===== src/rtl/hazard_stall_unit.sv =====
// Hazard controller: load-use stalls, taken-branch flushes and memory freeze.
// Tracks freeze duration with a sticky timeout and saturating statistics.
module hazard_stall_unit #(
  parameter int REG_W    = 5,
  parameter int CNT_W    = 16,
  parameter int MAX_WAIT = 8
) (
  input  logic             clk,
  input  logic             rst,
  input  logic [REG_W-1:0] IF_ID_rs1,
  input  logic [REG_W-1:0] IF_ID_rs2,
  input  logic             IF_ID_uses_rs1,
  input  logic             IF_ID_uses_rs2,
  input  logic [REG_W-1:0] ID_EX_rd,
  input  logic             ID_EX_mem_read,
  input  logic             EX_MEM_mem_req,
  input  logic             mem_ready,
  input  logic             branch_taken,
  output logic             pc_write,
  output logic             IF_ID_write,
  output logic             IF_ID_flush,
  output logic             ID_EX_bubble,
  output logic             pipe_freeze,
  output logic             mem_wait,
  output logic             mem_timeout,
  output logic [CNT_W-1:0] stall_cycles,
  output logic [CNT_W-1:0] flush_count
);

  localparam int WC_W = $clog2(MAX_WAIT + 1);

  typedef enum logic {
    RUN  = 1'b0,
    WAIT = 1'b1
  } state_t;

  state_t            state;
  state_t            next_state;
  logic [WC_W-1:0]   wait_cnt;
  logic              load_use;
  logic              hit_rs1;
  logic              hit_rs2;

  assign hit_rs1 = IF_ID_uses_rs1 && (ID_EX_rd == IF_ID_rs1);
  assign hit_rs2 = IF_ID_uses_rs2 && (ID_EX_rd == IF_ID_rs2);
  assign load_use = ID_EX_mem_read && (ID_EX_rd != '0)
                    && (hit_rs1 || hit_rs2);

  assign pipe_freeze = !rst && EX_MEM_mem_req && !mem_ready;

  // Overlapping causes resolve by priority, so this is not a unique case.
  always_comb begin
    pc_write     = 1'b1;
    IF_ID_write  = 1'b1;
    IF_ID_flush  = 1'b0;
    ID_EX_bubble = 1'b0;
    priority case (1'b1)
      rst: begin
        pc_write     = 1'b0;
        IF_ID_write  = 1'b0;
        IF_ID_flush  = 1'b1;
        ID_EX_bubble = 1'b1;
      end
      pipe_freeze: begin
        pc_write    = 1'b1;
        IF_ID_write = 1'b1;
      end
      branch_taken: begin
        IF_ID_flush  = 1'b1;
        ID_EX_bubble = 1'b1;
      end
      load_use: begin
        pc_write     = 1'b0;
        IF_ID_write  = 1'b0;
        ID_EX_bubble = 1'b1;
      end
      default: begin
        pc_write    = 1'b1;
        IF_ID_write = 1'b1;
      end
    endcase
  end

  always_ff @(posedge clk or posedge rst) begin
    if (rst) state <= RUN;
    else     state <= next_state;
  end

  always_comb begin
    next_state = state;
    unique case (state)
      RUN:     next_state = pipe_freeze ? WAIT : RUN;
      WAIT:    next_state = pipe_freeze ? WAIT : RUN;
      default: next_state = RUN;
    endcase
  end

  always_comb begin
    mem_wait = (state == WAIT);
  end

  // Timeout fires on the edge closing the MAX_WAIT-th frozen cycle.
  always_ff @(posedge clk or posedge rst) begin
    if (rst) begin
      wait_cnt    <= '0;
      mem_timeout <= 1'b0;
    end else if (pipe_freeze) begin
      if (wait_cnt != WC_W'(MAX_WAIT))
        wait_cnt <= wait_cnt + 1'b1;
      if (wait_cnt == WC_W'(MAX_WAIT - 1))
        mem_timeout <= 1'b1;
    end else begin
      wait_cnt <= '0;
    end
  end

  always_ff @(posedge clk or posedge rst) begin
    if (rst) begin
      stall_cycles <= '0;
      flush_count  <= '0;
    end else begin
      if (!pc_write && stall_cycles != '1)
        stall_cycles <= stall_cycles + 1'b1;
      if (IF_ID_flush && flush_count != '1)
        flush_count <= flush_count + 1'b1;
    end
  end

endmodule


===== config.mk =====
export PLATFORM = ihp-sg13g2
export DESIGN_NAME = hazard_stall_unit
export DESIGN_NICKNAME = d
export VERILOG_FILES = /design/src/rtl/hazard_stall_unit.sv
export SDC_FILE = /design/constraint.sdc
export NUM_CORES = 1
export LEC_CHECK = 0
export BUFFER_PORTS_ARGS = -buffer_cell sg13g2_buf_4
export CAP_MARGIN = 20
export CELL_PAD_IN_SITES_DETAIL_PLACEMENT = 1
export CELL_PAD_IN_SITES_GLOBAL_PLACEMENT = 2
export CORE_MARGIN = 20
export CORE_UTILIZATION = 37
export DETAILED_ROUTE_END_ITERATION = 8
export PLACE_DENSITY_LB_ADDON = 0.1
export SYNTH_ARGS = -nofsm -noshare
export SYNTH_HDL_FRONTEND = slang
export SYNTH_SLANG_ARGS = --single-unit

===== constraint.sdc =====
create_clock -name clk -period 5.6 [get_ports clk]
set_input_delay 0.56 -clock clk [delete_from_list [all_inputs] [get_ports clk]]
set_output_delay 0.56 -clock clk [all_outputs]
set_load 0.01 [all_outputs]

==> impl_metrics.env, run 1 <==
export IMPL_drc=0
export IMPL_clk_latency_ns=0.23
export IMPL_period_share_pct=37.02
export IMPL_grt_pass1_wl_mm=11.01
export IMPL_skew_ns=0.005308
export IMPL_dieArea_sq_um=18460
export IMPL_path_cells="buf_4 > xor2_1 > nor4_2 > a22oi_1 > o21ai_1 > inv_1 > buf_4"
export IMPL_critPathCaptureType="output port"
export IMPL_start_util_pct=39.24
export IMPL_firstDrtPassIters=4
export IMPL_dp_cells=244
export IMPL_syn_inst=179
export IMPL_p_per_area_nw_per_um2=163.7
export IMPL_grt_max_degree=9
export IMPL_dr_total_vias=1466
export IMPL_finalNetCount=278
export IMPL_hold_viol_final=0
export IMPL_clk_pin_slew_ns=0.04
export IMPL_coreArea_sq_um=8666
export IMPL_crit_arrival_ns=1.51
export IMPL_cts_sinks=38
export IMPL_synth_distinct_cells=25
export IMPL_ctsHoldBuffers=0
export IMPL_post_cts_setup_buffers=0
export IMPL_htreeDepth=3
export IMPL_cts_root_buffer="buf_4"
export IMPL_gr_total_overflow=0
export IMPL_slowest_stage="o21ai_1"
export IMPL_row_count=24
export IMPL_vias_per_cell=5.749
export IMPL_grt_setup_unrepaired="no"
export IMPL_synth_seq_area_share_pct=54.75
export IMPL_io_buffers=61
export IMPL_grtUsageTotal_pct=5.592
export IMPL_worst_slew_pin_transition_ns=0.3077
export IMPL_fmax_mhz=482.4
export IMPL_cap_violations=0
export IMPL_ys_seq_elements=38
export IMPL_syn2layout_area_growth_pct=31.06
export IMPL_required_ns=5.04
export IMPL_tap_cells=0
export IMPL_wl_per_cell_um=27.71
export IMPL_final_cells=255
export IMPL_path_class="in -> out"
export IMPL_hold_class="reg -> reg"
export IMPL_dp_hpwl_mm=5.814
export IMPL_cp_common_cell="buf_4"
export IMPL_clk_path_buf_depth=2
export IMPL_vdd_drop_max_uv=1312
export IMPL_fp_dieH_um=135.9
export IMPL_synth_ff_type="dfrbpq_1"
export IMPL_tritoncts="done"
export IMPL_finalSetupViolations=0
export IMPL_finalWirelength_mm=7.065
export IMPL_drive_above_1_share_pct=28.24
export IMPL_grt_pass1_vias=1578
export IMPL_tns_ns=0
export IMPL_status="finished clean"
export IMPL_syn_area_per_cell_sq_um=19.00
export IMPL_synthesis_area_sq_um=3400
export IMPL_syn_nets=202
export IMPL_yosys_warnings=1
export IMPL_crit_fanout=6
export IMPL_cts_made_buffers=9
export IMPL_ios=62
export IMPL_cp_start_kind="input pin"
export IMPL_die_x_um=135.9
export IMPL_max_slew_margin_pct=87.73
export IMPL_cts_repair_resized=0
export IMPL_antenna_found_initial=0
export IMPL_cpPeakStageDelay_ns=0.28
export IMPL_n_antenna_cell=0
export IMPL_finalCriticalPeriod_ns=2.073
export IMPL_final_antenna_net_count=0
export IMPL_drv_fanout=0
export IMPL_leakage_nw=268.8
export IMPL_gp_congestion=0.5700
export IMPL_drt_iter0_markers=93
export IMPL_slew_viol_final=0
==> power by group <==
| group | switching, mW | internal, mW |
|---|---|---|
| combinational | 0.0528 | 0.0819 |
| sequential | 0.0386 | 0.434 |
| clock | 0.0616 | 0.0599 |
| total | 0.153 | 0.576 |
==> cells in the mapped netlist (all sizes together), types with 4 or more instances <==
cell type | count | area [sq um]
nor3 | 6 | 54.43
nand4 | 10 | 108.9
dfrbpq | 38 | 1862
and3 | 4 | 50.80
nand2 | 11 | 79.83
nand3 | 14 | 127.0
o21ai | 7 | 63.50
xnor2 | 25 | 362.9
a21oi | 4 | 36.29
and2 | 8 | 72.58
nor2 | 6 | 43.55
inv | 10 | 54.43
and4 | 5 | 72.58
xor2 | 14 | 203.2
==> state kept, by name, summed over array words and instances (netlist names) <==
| register | flops |
|---|---|
| wait_cnt | 4 |
| flush_count | 16 |
| stall_cycles | 16 |
| mem_wait | 1 |
| mem_timeout | 1 |
==> path summary, 6_finish.rpt <==
kind	startpoint	endpoint	slack, ns	depth (start not counted)
setup / recovery	ID_EX_rd[0]	pc_write	3.53	7
setup reg to reg	stall_cycles[0]$_DFFE_PP0P_	stall_cycles[6]$_DFFE_PP0P_	4.17	7
min in group asynchronous	rst	stall_cycles[0]$_DFFE_PP0P_	0.80	3
hold / removal	flush_count[11]$_DFFE_PP0P_	flush_count[11]$_DFFE_PP0P_	0.29	1
max in group asynchronous	rst	wait_cnt[2]$_DFFE_PP0P_	4.28	5
hold reg to reg	flush_count[11]$_DFFE_PP0P_	flush_count[11]$_DFFE_PP0P_	0.29	1
==> cell usage in the layout, fill, tap and decap left out, types with 6 or more instances in the layout <==
master	n
nor3_1	6
xor2_1	14
inv_1	12
nor2_1	6
and2_1	8
o21ai_1	7
nand3_1	14
buf_1	7
nand2_1	11
buf_4	70
xnor2_1	25
nand4_1	10
dfrbpq_1	38
==> final cells by class <==
cell class | instances | area, sq um
repair buffers | 68 | 936.2
flip-flops and latches | 38 | 1862
fillers | 569 | 4209
clock inverters | 2 | 10.89
multi-input cells | 128 | 1462
inverters | 10 | 54.43
clock buffers | 9 | 130.6
==> routing by layer <==
layer	track usage, %	wire length (um)	share of wire, %
Metal2	13.99	3879	55
Metal3	8.975	3176	45
Metal4	0	9	0.13
Metal5	0	0	0
==> stage by stage <==
step	cell area, sq um	utilization [%]	worst slack [ns]	total power [mW]	hold WS [ns]
after floorplan	3400	-	3.056	0.5230	0.2753
after global placement	4315	49.79	3.553	0.6068	0.2794
after detailed placement	4315	49.79	3.513	0.6162	0.2892
after CTS	4456	51.42	3.511	0.7378	0.3024
after global routing	4456	51.42	3.416	0.7604	0.3089
final	4456	51.42	3.527	0.7293	0.2948
==> kinds of logic after synthesis <==
kind of cell / after synthesis / synth area share (%)
AOI/OAI and AO/OA: 14 / 4.054
xor gates and xnor gates: 39 / 16.65
and+or+nand+nor: 73 / 21.24
DFF: 38 / 54.75
muxes: 2 / 1.067
buffers and inverters: 13 / 2.241
==> critical path: cells and delay by family <==
| family | cells | cell delay, ns |
|---|---|---|
| AOI/OAI and AO/OA | 2 | 0.42 |
| buffers and inverters | 3 | 0.27 |
| and+or+nand+nor | 1 | 0.15 |
| xor gates and xnor gates | 1 | 0.11 |
No activity file was read; power rests on OpenSTA's default activity.
==> run 2: changes to the inputs <==
--- a/config.mk
+++ b/config.mk
@@ -5,12 +5,13 @@
 export SDC_FILE = /design/constraint.sdc
 export NUM_CORES = 1
 export LEC_CHECK = 0
+export ABC_AREA = 1
 export BUFFER_PORTS_ARGS = -buffer_cell sg13g2_buf_4
 export CAP_MARGIN = 20
 export CELL_PAD_IN_SITES_DETAIL_PLACEMENT = 1
 export CELL_PAD_IN_SITES_GLOBAL_PLACEMENT = 2
 export CORE_MARGIN = 20
-export CORE_UTILIZATION = 37
+export CORE_UTILIZATION = 34
 export DETAILED_ROUTE_END_ITERATION = 8
 export PLACE_DENSITY_LB_ADDON = 0.1
 export SYNTH_ARGS = -nofsm -noshare
==> constraint.sdc (replaced) <==
create_clock -name clk -period 2.1 [get_ports clk]
set_input_delay 0.21 -clock clk [delete_from_list [all_inputs] [get_ports clk]]
set_output_delay 0.21 -clock clk [all_outputs]
set_load 0.01 [all_outputs]
==> run 2 against run 1 <==
Effect of this change: count of clock-buffer cells in the layout is the same; critical path depth grew 5; hold slack worse by 0.053 ns; area after synthesis rose by 16%; setup slack got worse by 3.3 ns; largest power group unchanged; clock power grew to 2.7 times the previous value; global-route usage fell by 0.075 points; register-to-register slack worse by 3.9 ns; routed wire length rose by 18%; die area rose by 18%; power rose to 2.5 times the previous value; first-iteration DRC count shrank 33%.
==> impl_metrics.env, run 2 <==
export IMPL_final_common_cell="buf_4"
export IMPL_dp_hpwl_mm=6.490
export IMPL_ctsHoldBuffers=0
export IMPL_worst_slew_pin_transition_ns=0.3452
export IMPL_drive_above_1_share_pct=25.79
export IMPL_leakage_nw=367.5
export IMPL_yosys_area_top_type="dfrbpq_1"
export IMPL_fillers=779
export IMPL_area_sequential_sq_um=1862
export IMPL_p_sw_share_pct=21.01
export IMPL_grt_setup_unrepaired="no"
export IMPL_syn_nets=288
export IMPL_finalNetCount=372
export IMPL_path_cells="nand2_2 > nor3_2 > nand4_1 > buf_2 > nor3_2 > nand4_1 > nor3_2 > nand3_1 > nand2_2 > buf_2 > nand2_1 > nand2_1"
export IMPL_coreArea_sq_um=10970
export IMPL_clk_pin_slew_ns=0.04
export IMPL_cap_violations=0
export IMPL_yosysMostFrequentCell="nand2_1"
export IMPL_clk_latency_ns=0.23
export IMPL_final_antenna_net_count=0
export IMPL_firstDrtPassIters=4
export IMPL_vdd_drop_max_uv=5913
export IMPL_cp_top_family="simple AND/OR/NAND/NOR gates"
export IMPL_cts_root_buffer="buf_4"
export IMPL_p_per_area_nw_per_um2=365.0
export IMPL_top_regs="flush_count: 16 flops, stall_cycles: 16 flops, wait_cnt: 4 flops"
export IMPL_crit_arrival_ns=1.97
export IMPL_reg2reg_depth=12
export IMPL_path_class="reg -> reg"
export IMPL_gr_total_overflow=0
export IMPL_grt_pass1_vias=2098
export IMPL_start_util_pct=35.96
export IMPL_fin_total_pwr_mw=1.837
export IMPL_max_slew_margin_pct=86.23
export IMPL_tns_ns=0
export IMPL_syn_inst=265
export IMPL_grt_pass1_wl_mm=13.44
export IMPL_yosys_area_top_type_share_pct=47.17
export IMPL_multi_input_area_sq_um=1833
export IMPL_ys_top_cells_by_area="dfrbpq_1 47%, nand2_1 13%, nand3_1 6.9%, xnor2_1 5.5%, xor2_1 4.4%"
export IMPL_holdPathStages=3
export IMPL_die_x_um=147.7
export IMPL_clk_path_buf_depth=2
export IMPL_mostFrequentLayoutCells="70 x buf_4, 68 x nand2_1, 38 x dfrbpq_1"
export IMPL_dieArea_sq_um=21830
export IMPL_grtUsageTotal_pct=5.517
export IMPL_ys_seq_elements=38
export IMPL_cp_common_cell="nor3_2"
export IMPL_critPathCaptureType="flop"
export IMPL_synth_ff_type="dfrbpq_1"
export IMPL_ios=62
export IMPL_cts_made_buffers=9
export IMPL_vias_per_cell=5.415
export IMPL_metal3WireLength_mm=3.976
export IMPL_syn2layout_area_growth_pct=27.49
export IMPL_skew_ns=0.006391
export IMPL_reg2reg_slack_ns=0.23
export IMPL_antenna_found_initial=0
export IMPL_cp_start_kind="flop"
export IMPL_slowest_stage="dfrbpq_1"
export IMPL_metal2Wirelength_mm=4.295
export IMPL_hold_viol_final=0
export IMPL_post_cts_setup_buffers=0
export IMPL_n_antenna_cell=0
export IMPL_power_switching_uw=385.8
export IMPL_hold_end="wait_cnt[1]$_DFFE_PP0P_"
export IMPL_worst_path_buf_inv=2
export IMPL_grt_max_degree=9
export IMPL_syn_area_per_cell_sq_um=14.89
export IMPL_final_util_pct=45.85
export IMPL_tap_cells=0
export IMPL_min_from="EX_MEM_mem_req"
export IMPL_period_share_pct=88.95
export IMPL_htreeDepth=3
export IMPL_synth_distinct_cells=26
export IMPL_comb_power_share_pct=18.8
export IMPL_drv_fanout=0
export IMPL_cts_repair_resized=0
export IMPL_synthesis_area_sq_um=3946
export IMPL_finalCriticalPeriod_ns=1.868
export IMPL_power_frac_seq_pct=63.3
export IMPL_fp_dieH_um=147.7
export IMPL_tritoncts="done"
export IMPL_gp_congestion=0.5317
export IMPL_cellInternalPower_mw=1.450
export IMPL_cpPeakStageDelay_ns=0.24
export IMPL_timing_hold_ws_ns=0.2416
export IMPL_yosys_warnings=1
export IMPL_slew_viol_final=0
export IMPL_power_frac_clock_pct=17.9
export IMPL_rr_endpoint="stall_cycles[5]$_DFFE_PP0P_"
export IMPL_io_buffers=61
export IMPL_yosys_top_cells_count="68 x nand2_1, 38 x dfrbpq_1, 30 x nand3_1"
export IMPL_fmax_mhz=535.4
export IMPL_row_count=27
export IMPL_required_ns=2.21
export IMPL_dr_total_vias=1890
export IMPL_status="finished clean"
export IMPL_drt_iter0_markers=62
export IMPL_r2r_start="stall_cycles[0]$_DFFE_PP0P_"
export IMPL_synth_seq_area_share_pct=47.17
export IMPL_crit_fanout=7
export IMPL_drc=0
export IMPL_cts_sinks=38
export IMPL_wl_per_cell_um=23.81
export IMPL_finalWirelength_mm=8.310
export IMPL_hold_class="in -> reg"
export IMPL_finalSetupViolations=0
export IMPL_metal4WireLength_um=38
==> run 2: cell types whose count changed after synthesis, moves of 5 or more <==
cell / delta
nand2_1: +57
nand3_1: +16
inv_1: +15
nor2_1: +11
xnor2_1: -10
nand2_2: +8
and2_1: -7
and4_1: -5
nand4_1: -5
==> run 2: kinds of logic (layout without fill, tap and decap cells) <==
family / Yosys count / in the layout / share of synthesized area (%)
and+or+nand+nor: 151 / 151 / 32.74
DFF: 38 / 38 / 47.17
buffers and inverters: 34 / 118 / 6.391
xor gates and xnor gates: 27 / 27 / 9.931
AOI/OAI and AO/OA: 15 / 15 / 3.768
==> run 2: cell type report <==
cell class	instances	share of cell area, %
Sequential cell	38	37.00
Multi-Input combinational cell	193	36.42
Timing Repair Buffer	82	21.06
Inverter	25	2.705
Clock buffer	9	2.596
Clock inverter	2	0.2164
==> run 2: per-stage QoR <==
stage / instances / setup WS [ns] / area (sq um)
5_1_grt: 349 / 0.006345 / 5031
4_1_cts: 344 / 0.09803 / 4993
6_report: 349 / 0.2321 / 5031
2_1_floorplan: 265 / 0.2166 / 3946
3_3_place_gp: 333 / 0.2404 / 4852
3_5_place_dp: 333 / 0.1252 / 4852
==> run 2: power groups by stage <==
stage,Sequential [mW],Combinational [mW],Clock (mW)
floorplan,1.17,0.166,0
global placement,1.17,0.346,0
detailed placement,1.18,0.349,0
CTS,1.17,0.352,0.340
global route,1.18,0.380,0.368
finish,1.16,0.345,0.329
==> run 2: worst max-delay path by stage <==
stage	startpoint	to	slack [ns]	depth (start not counted)
6_report	stall_cycles[0]$_DFFE_PP0P_	stall_cycles[5]$_DFFE_PP0P_	0.23	12
2_1_floorplan	rst	stall_cycles[15]$_DFFE_PP0P_	0.22	9
3_5_place_dp	stall_cycles[0]$_DFFE_PP0P_	stall_cycles[12]$_DFFE_PP0P_	0.13	11
3_3_place_gp	stall_cycles[2]$_DFFE_PP0P_	stall_cycles[10]$_DFFE_PP0P_	0.24	11
5_1_grt	stall_cycles[0]$_DFFE_PP0P_	stall_cycles[12]$_DFFE_PP0P_	0.006	12
4_1_cts	stall_cycles[0]$_DFFE_PP0P_	stall_cycles[12]$_DFFE_PP0P_	0.1	11
==> run 2: routing by layer <==
metal | up-vias | GRT usage [%] | part of all wire, %
Metal3 | 10 | 9.554 | 48
Metal5 | - | 0 | 0
Metal2 | 836 | 12.89 | 52
Metal4 | 0 | 0 | 0.46
Metal1 | 1044 | - | -
==> run 2: tightest hold or removal path, delay by kind of cell <==
| kind | cells | cell delay, ns |
|---|---|---|
| buffers and inverters | 1 | 0.06 |
| and+or+nand+nor | 2 | 0.17 |
